## src/rtl/data_mem_pkg.sv

```systemverilog
// Shared types and helpers for the sub-word MIPS data memory.
// Size and FSM encodings, lane count, alignment and lane-mask helpers.
package data_mem_pkg;

  localparam int DATA_W = 32;
  localparam int LANES  = DATA_W / 8;

  // Encoding 2'b11 is reserved and decodes as a word everywhere.
  typedef enum logic [1:0] {
    SZ_BYTE = 2'b00,
    SZ_HALF = 2'b01,
    SZ_WORD = 2'b10
  } size_e;

  typedef enum logic [1:0] {
    ST_IDLE = 2'd0,
    ST_BUSY = 2'd1,
    ST_RESP = 2'd2
  } state_e;

  function automatic logic is_misaligned(input logic [1:0] size, input logic [1:0] off);
    if (size == SZ_BYTE)      return 1'b0;
    else if (size == SZ_HALF) return off[0];
    else                      return (off != 2'b00);
  endfunction

  // Byte-enable mask of the lanes touched by an access of this size and offset.
  function automatic logic [LANES-1:0] lane_mask(input logic [1:0] size, input logic [1:0] off);
    if (size == SZ_BYTE)      return LANES'(1) << off;
    else if (size == SZ_HALF) return off[1] ? 4'b1100 : 4'b0011;
    else                      return {LANES{1'b1}};
  endfunction

endpackage

```

## src/rtl/dmem_load_extend.sv

```systemverilog
// Load aligner: picks the addressed byte/half out of a 32-bit word,
// right-justifies it and sign- or zero-extends it.
module dmem_load_extend
  import data_mem_pkg::*;
(
  input  logic [31:0] word,
  input  logic [1:0]  offset,
  input  logic [1:0]  size,
  input  logic        is_unsigned,
  output logic [31:0] result
);

  logic [7:0]  byte_sel;
  logic [15:0] half_sel;
  logic        fill;

  // NOTE: every signal written in always_comb gets a value on every path
  // (defaults first), otherwise synthesis infers a latch.
  always_comb begin
    byte_sel = word[{offset, 3'b000} +: 8];
    half_sel = offset[1] ? word[31:16] : word[15:0];
    fill     = 1'b0;
    result   = word;
    if (size == SZ_BYTE) begin
      fill   = ~is_unsigned & byte_sel[7];
      result = {{24{fill}}, byte_sel};
    end else if (size == SZ_HALF) begin
      fill   = ~is_unsigned & half_sel[15];
      result = {{16{fill}}, half_sel};
    end
  end

endmodule

```

## src/rtl/data_mem_subword.sv

```systemverilog
// MIPS data memory with lb/lbu/lh/lhu/lw/sb/sh/sw, LATENCY-cycle access and
// valid/ready handshake. Optional misalignment trap: DMEM_ALIGN_CHECK_EN.
module data_mem_subword
  import data_mem_pkg::*;
#(
  parameter int ADDR_W  = 8,
  parameter int LATENCY = 1   // legal range 1..15
) (
  input  logic              clk,
  input  logic              rst_n,
  input  logic              req_valid,
  output logic              req_ready,
  input  logic              req_we,
  input  logic [1:0]        req_size,
  input  logic              req_unsigned,
  input  logic [ADDR_W-1:0] req_addr,
  input  logic [31:0]       req_wdata,
  output logic              resp_valid,
  output logic [31:0]       resp_rdata,
  output logic              resp_err
);

  localparam int               DEPTH    = 1 << (ADDR_W - 2);
  localparam int               CNT_W    = 4;
  localparam logic [CNT_W-1:0] CNT_LOAD = CNT_W'(LATENCY - 1);

  state_e            state, state_nx;
  logic [CNT_W-1:0]  cnt;
  logic              ready_q;

  logic              we_q;
  logic [1:0]        size_q;
  logic              uns_q;
  logic [ADDR_W-1:0] addr_q;
  logic [31:0]       wdata_q;

  logic [31:0]       mem [DEPTH];

  logic              accept;
  logic              access;
  logic              misalign;
  logic [1:0]        eff_off;
  logic [ADDR_W-3:0] word_idx;
  logic [31:0]       rd_word;
  logic [31:0]       ld_data;
  logic [LANES-1:0]  wmask;
  logic [31:0]       wr_lanes;
  logic [31:0]       merged;

  assign accept    = req_valid & ready_q;
  assign access    = (state == ST_BUSY) && (cnt == '0);
  assign req_ready = ready_q;

`ifdef DMEM_ALIGN_CHECK_EN
  assign misalign = is_misaligned(size_q, addr_q[1:0]);
  assign eff_off  = addr_q[1:0];
`else
  // Without the trap, offending low address bits are simply ignored.
  assign misalign = 1'b0;
  always_comb begin
    eff_off = 2'b00;
    if (size_q == SZ_BYTE)      eff_off = addr_q[1:0];
    else if (size_q == SZ_HALF) eff_off = {addr_q[1], 1'b0};
  end
`endif

  assign word_idx = addr_q[ADDR_W-1:2];
  assign rd_word  = mem[word_idx];

  dmem_load_extend u_load_extend (
    .word        (rd_word),
    .offset      (eff_off),
    .size        (size_q),
    .is_unsigned (uns_q),
    .result      (ld_data)
  );

  // Store lane merge: replicate the right-justified data into every lane,
  // then take only the enabled lanes over the current word.
  always_comb begin
    wmask    = lane_mask(size_q, eff_off);
    wr_lanes = wdata_q;
    if (size_q == SZ_BYTE)      wr_lanes = {4{wdata_q[7:0]}};
    else if (size_q == SZ_HALF) wr_lanes = {2{wdata_q[15:0]}};
    for (int i = 0; i < LANES; i++) begin
      merged[8*i +: 8] = wmask[i] ? wr_lanes[8*i +: 8] : rd_word[8*i +: 8];
    end
  end

  // A new request may be taken in IDLE or in the RESP cycle.
  always_comb begin
    state_nx = state;
    case (state)
      ST_IDLE: if (accept) state_nx = ST_BUSY;
      ST_BUSY: if (cnt == '0) state_nx = ST_RESP;
      ST_RESP: state_nx = accept ? ST_BUSY : ST_IDLE;
      default: state_nx = ST_IDLE;
    endcase
  end

  // NOTE: sequential state uses non-blocking assignments only, so every
  // flop samples pre-edge values regardless of block ordering.
  always_ff @(posedge clk or negedge rst_n) begin
    if (!rst_n) begin
      state      <= ST_IDLE;
      cnt        <= '0;
      ready_q    <= 1'b0;
      resp_valid <= 1'b0;
      resp_rdata <= '0;
      resp_err   <= 1'b0;
    end else begin
      state      <= state_nx;
      ready_q    <= (state_nx != ST_BUSY);
      resp_valid <= access;
      if (accept)                               cnt <= CNT_LOAD;
      else if (state == ST_BUSY && cnt != '0)   cnt <= cnt - 1'b1;
      if (access) begin
        resp_rdata <= (we_q || misalign) ? 32'h0 : ld_data;
        resp_err   <= misalign;
      end
    end
  end

  always_ff @(posedge clk or negedge rst_n) begin
    if (!rst_n) begin
      we_q    <= 1'b0;
      size_q  <= 2'b00;
      uns_q   <= 1'b0;
      addr_q  <= '0;
      wdata_q <= '0;
    end else if (accept) begin
      we_q    <= req_we;
      size_q  <= req_size;
      uns_q   <= req_unsigned;
      addr_q  <= req_addr;
      wdata_q <= req_wdata;
    end
  end

  // NOTE: the array has no reset so it maps onto RAM; an aborted store never
  // writes because reset forces the FSM out of BUSY before the access edge.
  always_ff @(posedge clk) begin
    if (access && we_q && !misalign) mem[word_idx] <= merged;
  end

endmodule

```

## config.mk

```make
export PLATFORM = ihp-sg13g2
export DESIGN_NAME = data_mem_subword
export DESIGN_NICKNAME = d
export VERILOG_FILES = /design/src/rtl/data_mem_pkg.sv /design/src/rtl/dmem_load_extend.sv /design/src/rtl/data_mem_subword.sv
export SDC_FILE = /design/constraint.sdc
export NUM_CORES = 2
export LEC_CHECK = 0
export BUFFER_PORTS_ARGS = -buffer_cell sg13g2_buf_2
export CAP_MARGIN = 20
export CORE_ASPECT_RATIO = 2
export CORE_MARGIN = 25
export CORE_UTILIZATION = 30
export DETAILED_ROUTE_END_ITERATION = 8
export PLACE_DENSITY_LB_ADDON = 0.3
export SETUP_SLACK_MARGIN = 0.05
export SLEW_MARGIN = 20
export SYNTH_ARGS = -nofsm -noshare
export SYNTH_HDL_FRONTEND = slang
export SYNTH_SLANG_ARGS = --single-unit
```

## constraint.sdc

```tcl
create_clock -name clk -period 2 [get_ports clk]
set_input_delay 0.1 -clock clk [delete_from_list [all_inputs] [get_ports clk]]
set_output_delay 0.1 -clock clk [all_outputs]
set_load 0.005 [all_outputs]
```

---- Yosys cells after proc, flatten, opt, wreduce, memory -nomap -nowiden ----
Memory sizes are Yosys's and may differ from the RTL's.
Cells that the tools add are included.
Widths: inputs -> output; s select.
storage, ports and cells
  register bits ........................... 84
  bits in writable memories ............... 2048
  input bits .............................. 47
  output and inout bits ................... 35
  memories ................................ 1
cells by class
  $add $sub $neg .......................... 1
  equality and inequality tests ........... 4
  shifts and indexed selects .............. 2
  multiplexer cells ....................... 23
  bitwise logic cells ..................... 4
  reduce and logical (&&, ||, !) cells .... 8
memory list
  name  words  bits a word  rd ports  clocked after memory_dff  write ports  RTL line                source
  mem   64     32           1         0                         1            data_mem_subword.sv:37  logic [31:0] mem [DEPTH];
operators with widths
  kind                 number
  $mux 32              5
  $mux 8               4
  $shiftx 32x6->8      1
  $mux 4               5
  $mux 16              1
  $mux 2               4
  $pmux 2 s3           1
  $eq 2x1->1 const B   2
  $logic_not 2->1      2
  $logic_not 4->1      1
  $reduce_bool 4->1    1
  $shl 1x2->4 const A  1
  $sub 4x1->4 const B  1
  $and 1x1->1          3
  $logic_and 1x1->1    3
  $mux 1               3
  $eq 2x2->1 const B   1
  $ne 2x1->1 const B   1
  $reduce_bool 2->1    1
  $not 1->1            1

---- Logic depth before layout (Yosys ltp) ----
  depth in word-level cells ............... 8
  depth in mapped cells ................... 18
  mapped depth without buffers ............ 9

---- Hierarchy ----
From an unflattened synthesis, not the netlist that was laid out.
second synthesis, totals
  cell total of the unflattened synthesis .. 9260
  area, all modules ....................... 194055.7 µm²
by module, submodules not included
  module            times used  cells each  area each (µm²)
  data_mem_subword  1           9120        192489.9
  dmem_load_extend  1           140         1565.8

---- Worst setup path after synthesis ----
OpenSTA, ideal clock, no wires.
  path kind ............................... register to register
  from .................................... register addr_q[2]
  to ...................................... register resp_rdata[21]
  library setup time ...................... 0.131 ns
  data arrival time ....................... 1.814 ns
  required time ........................... 1.869 ns
  setup slack ............................. 0.055 ns
  stages on the path, launching flop included .. 16
  buffers on the path ..................... 6
  period minus slack after synthesis ...... 1.945 ns
  cells stage by stage .................... dfrbpq_1 -> buf_8 -> buf_8 -> mux2_1 -> mux4_1 -> a21o_1 -> a221oi_1 -> and4_1 -> buf_1 -> nor3_1 -> or3_1 -> buf_4 -> a221oi_1 -> buf_8 -> buf_16 -> a22oi_1
between the ends
  word-level cells in the longest chain between the ends .. 6
  elaborated cells on any way between the ends .. 8
  classes of those cells .................. 1 x shift; 4 x mux; 2 x bitwise; 1 x memory
RTL lines
  item                                                                     RTL line                 source
  start, declared                                                          data_mem_subword.sv:34   logic [ADDR_W-1:0] addr_q;
  start signal, assigned                                                   data_mem_subword.sv:135  addr_q <= req_addr;
  $mem_v2 64x32 *                                                          --
  parallel branches: the longest is 3 deep, another holds $shiftx 32x6->8  --
  $mux 32 *                                                                dmem_load_extend.sv:24   if (size == SZ_BYTE) begin
  $mux 32 *                                                                data_mem_subword.sv:118  resp_rdata <= (we_q || misalign) ? 32'h0 : ld_data;
  end signal, assigned                                                     data_mem_subword.sv:118
  end, declared                                                            data_mem_subword.sv:19   output logic [31:0] resp_rdata,
Mark *: on every way between the ends.
A chain may end at the register's enable or synchronous reset.

---- Worst setup path after layout ----
  from .................................... register addr_q[4]
  to ...................................... memory mem[23][7]
between the ends
  word-level cells in the longest chain between the ends .. 2
RTL lines
  item           RTL line                source
  $mem_v2 64x32  --
  $mux 8         data_mem_subword.sv:86  merged[8*i +: 8] = wmask[i] ? wr_lanes[8*i +: 8] : rd_word[8*i +: 8];
  end, declared  data_mem_subword.sv:37
Several ways; a longest one is shown, not always the timed one.

==> impl_metrics.yaml <==
run_status:
  outcome: "finished with violations"
  violations: "max-fanout violations, negative setup slack"
floorplanning:
  number_of_tap_instances: 0
  initial_utilization_pct: 30.1
  boundaryPins: 82
  core.rowCount: 288
  core_area_sq_um: 594000
  die_y_extent_mm: 1.14
  design.die.area_sq_um: 681000
  die-width_microns: 596
placement:
  place.detailed.hpwl_mm: 434
  placed_cell_area_sq_um: 213000
  placement.setup.worst_slack_ns: -0.995
  placement.io_buffers: 80
  place_congestion: 0.500
detailed_routing:
  via_count: 88300
  detailedRoute.firstPassIterationCount: 5
  detail_route.drc_violations: 0
  drt-metal2-wl_mm: 301
  routed-wl-metal3_mm: 195
  antenna_violating_nets_post_route: 0
  via_per_inst: 6.41
  drt-total-wl_mm: 545
  drt_first_iter_violations: 7584
  wl_metal4_mm: 49.7
  wire_per_inst_microns: 39.6
sta:
  final_setup_violation_count: 2080
  rsz0062_at_grt: "yes"
  maxSlewViolCount: 0
  finalCriticalPeriod_ns: 2.61
  finClkSkew_ns: 0.0276
  worst_setup_slack_after_layout_ns: -0.611
  timing_hold_violations_final: 0
  max_freq_ghz: 0.383
  slew_headroom_pct: 65.0
  drv_fanout: 1
  tightestPinTransition_ns: 0.877
  hold_slack_ns: 0.277
  finalCritPeriodShare_pct: 131
clocking:
  clkLatencyLatePin_ns: 0.47
  cts_root_buffer: "buf_16"
  h-tree-depth: 6
  tritoncts: "built"
  cts_sinks: 2131
  clkSlewWorstSetupHoldPaths_ns: 0.03
  cts.path.max_buffers: 4
  tritoncts.num_buffers: 340
final_layout:
  nFillCells: 35800
  layout_common_cells: "nand2_1 (2302), o21ai_1 (2166), dfrbpq_1 (2128)"
  fin_nets: 13800
  post_route_cells_drive_above_1_share_pct: 16.3
  design_area_sq_um: 239000
  final_common_cell: "nand2_1"
  area.growth.synth_to_final_pct: 33.6
worst_setup_path:
  crit-reg2reg-launch: "addr_q[4]"
  timing_worst_setup_path_type: "reg2reg"
  end_of_the_worst_register_to_register_path: "mem[23][7]"
  arrival_ns: 2.96
  critical_path.endpoint_type: "register"
  startpoint_type: "register"
  setup.reg_to_reg.worst_slack_ns: -0.61
  cp_data_required_time_ns: 2.35
  reg2reg_depth: 18
  critical_path.max_fanout: 8
synth:
  post_synth.cell_area_avg_sq_um: 18.5
  synth.ff_latch_count: 2131
  mappedNetlistArea_sq_um: 179000
  yosys_warnings: 1
  synth-seq-area-share_pct: 58.4
  synth.area.top_cells: "dfrbpq_1 (58%), o21ai_1 (11%), nand2_1 (9.3%), a22oi_1 (4.7%), buf_4 (3.0%)"
  yosys_most_used_dff: "dfrbpq_1"
  synth_top_cell_by_area: "dfrbpq_1"
  synth_cell_types: 36
  synth.top_cell.area_share_pct: 58.4
  postSynthCellCount: 9650
power_and_ir_drop:
  ir_drop_mv: 62.3
  totalPowerFinal_uw: 129000
  power_density_relative_to_cell_area_nw_per_um2: 541
  static-leakage-power_uw: 24.0
worst_hold_path:
  hold_depth: 2
  hold_end: "resp_rdata[2]"
  hold_path.class: "reg2reg"
  min-delay-start: "resp_rdata[2]"
global_routing:
  number_of_global_route_vias_before_repair: 81400
  track_usage_pct: 9.97
  grt_remaining_overflow: 0
  pin_count_of_the_biggest_net_entering_global_routing: 9
  grt_pass1_wl_mm: 742
  initial_antenna_violation_count: 24
run:
  cap_violations: 0
-- critical path, cell delays in order (launching register included) --
cell,delay [ns]
dfrbpq_2,0.21
buf_8,0.10
buf_8,0.08
nor2b_2,0.10
buf_8,0.11
buf_1,0.10
buf_8,0.08
buf_8,0.09
a22oi_1,0.09
o21ai_1,0.07
o21ai_1,0.22
and4_2,0.29
nand4_1,0.28
o21ai_1,0.20
buf_8,0.14
buf_1,0.09
buf_8,0.09
buf_2,0.08
o21ai_1,0.06
-- worst max-delay path by stage --
stage	start	endpoint	slack (ns)	depth (start not counted)
CTS	addr_q[2]	mem[28][8]	-0.62	16
global placement	addr_q[2]	mem[52][14]	-0.97	18
global route	addr_q[4]	mem[28][8]	-0.80	17
detailed placement	addr_q[4]	mem[51][14]	-1.0	18
finish	addr_q[4]	mem[23][7]	-0.61	18
floorplan	addr_q[2]	resp_rdata[21]	0.06	15
-- cells by family (layout without fill, tap and decap cells) --
| group | count (synthesis) | count (layout) | synth area share [%] |
|---|---|---|---|
| other cells | 2 | 2050 | 0.00811 |
| flops | 2131 | 2131 | 58.4 |
| buf+inv | 1093 | 3168 | 8.08 |
| mux | 288 | 288 | 3.33 |
| simple gates | 2949 | 2949 | 12.9 |
| compound gates | 3187 | 3187 | 17.3 |
-- what timing repair did --
action / 4_1_cts / 5_1_grt
resized for setup: 195 / 343
endpoints found under the setup margin: 2080 / 2080
pin swaps: 132 / 233
setup buffers: 73 / 122
endpoints found under the hold margin: 84 / 3
hold buffers: 87 / 3
cloned: 0 / 0
-- flip-flops by register name, summed over array words and instances, names as in the netlist, 2 cells and up --
name / cells
cnt: 4
resp_rdata: 32
addr_q: 8
size_q: 2
wdata_q: 32
mem: 2048
-- power by group --
part           internal [uW]  switching [uW]
sequential             63100            1390
clock                  28600           14500
combinational          10300           11300
total                 102000           27200
-- area by class of cell --
type | count | area [sq um] | area share [%]
timing repair buffer | 2747 | 41500 | 17.3
sequential | 2131 | 104000 | 43.7
tie | 2049 | 14900 | 6.22
multi-input combinational | 6424 | 60300 | 25.2
clock buffer | 394 | 17900 | 7.48
inverter | 27 | 160 | 0.0668
antenna | 1 | 5.44 | 0.00228
-- layer usage --
metal | part of all wire, % | GRT usage (%) | vias to the layer above
Metal5 | 0.045 | 0 | -
Metal2 | 55 | 27.7 | 42600
Metal1 | - | - | 41800
Metal3 | 36 | 12.8 | 3859
Metal4 | 9.1 | 0.928 | 31
-- synthesized netlist by cell type (2+ instances only) --
cell type  number
o21ai_1      2166
or4_1           3
nor4_2          3
nand2_1      2303
nor3_1         16
inv_1          22
mux2_1        251
nand3_1        72
inv_2           5
nor2_2          2
nor2b_1        81
buf_8         145
buf_4         364
a22oi_1       773
and4_1         25
buf_16         20
buf_1         100
nor2_1         60
or2_1          16
a221oi_1      106
nand2_2         2
a21o_1         36
and2_1        103
nand3b_1        8
nand4_1       157
and3_1         21
buf_2         437
nand2b_1       71
dfrbpq_1     2131
or3_1           3
a21oi_1       105
mux4_1         37
nor4_1          3
-- per-stage QoR --
stage	setup TNS, ns	instances	utilization, %
2_1_floorplan	0	11700	-
3_3_place_gp	-1354.59	13100	35.9
3_5_place_dp	-1392.14	13100	35.9
4_1_cts	-979.37	13700	39.5
5_1_grt	-1304.52	13800	40.3
6_report	-901.85	13800	40.3
(Power assumes the default switching activity.)
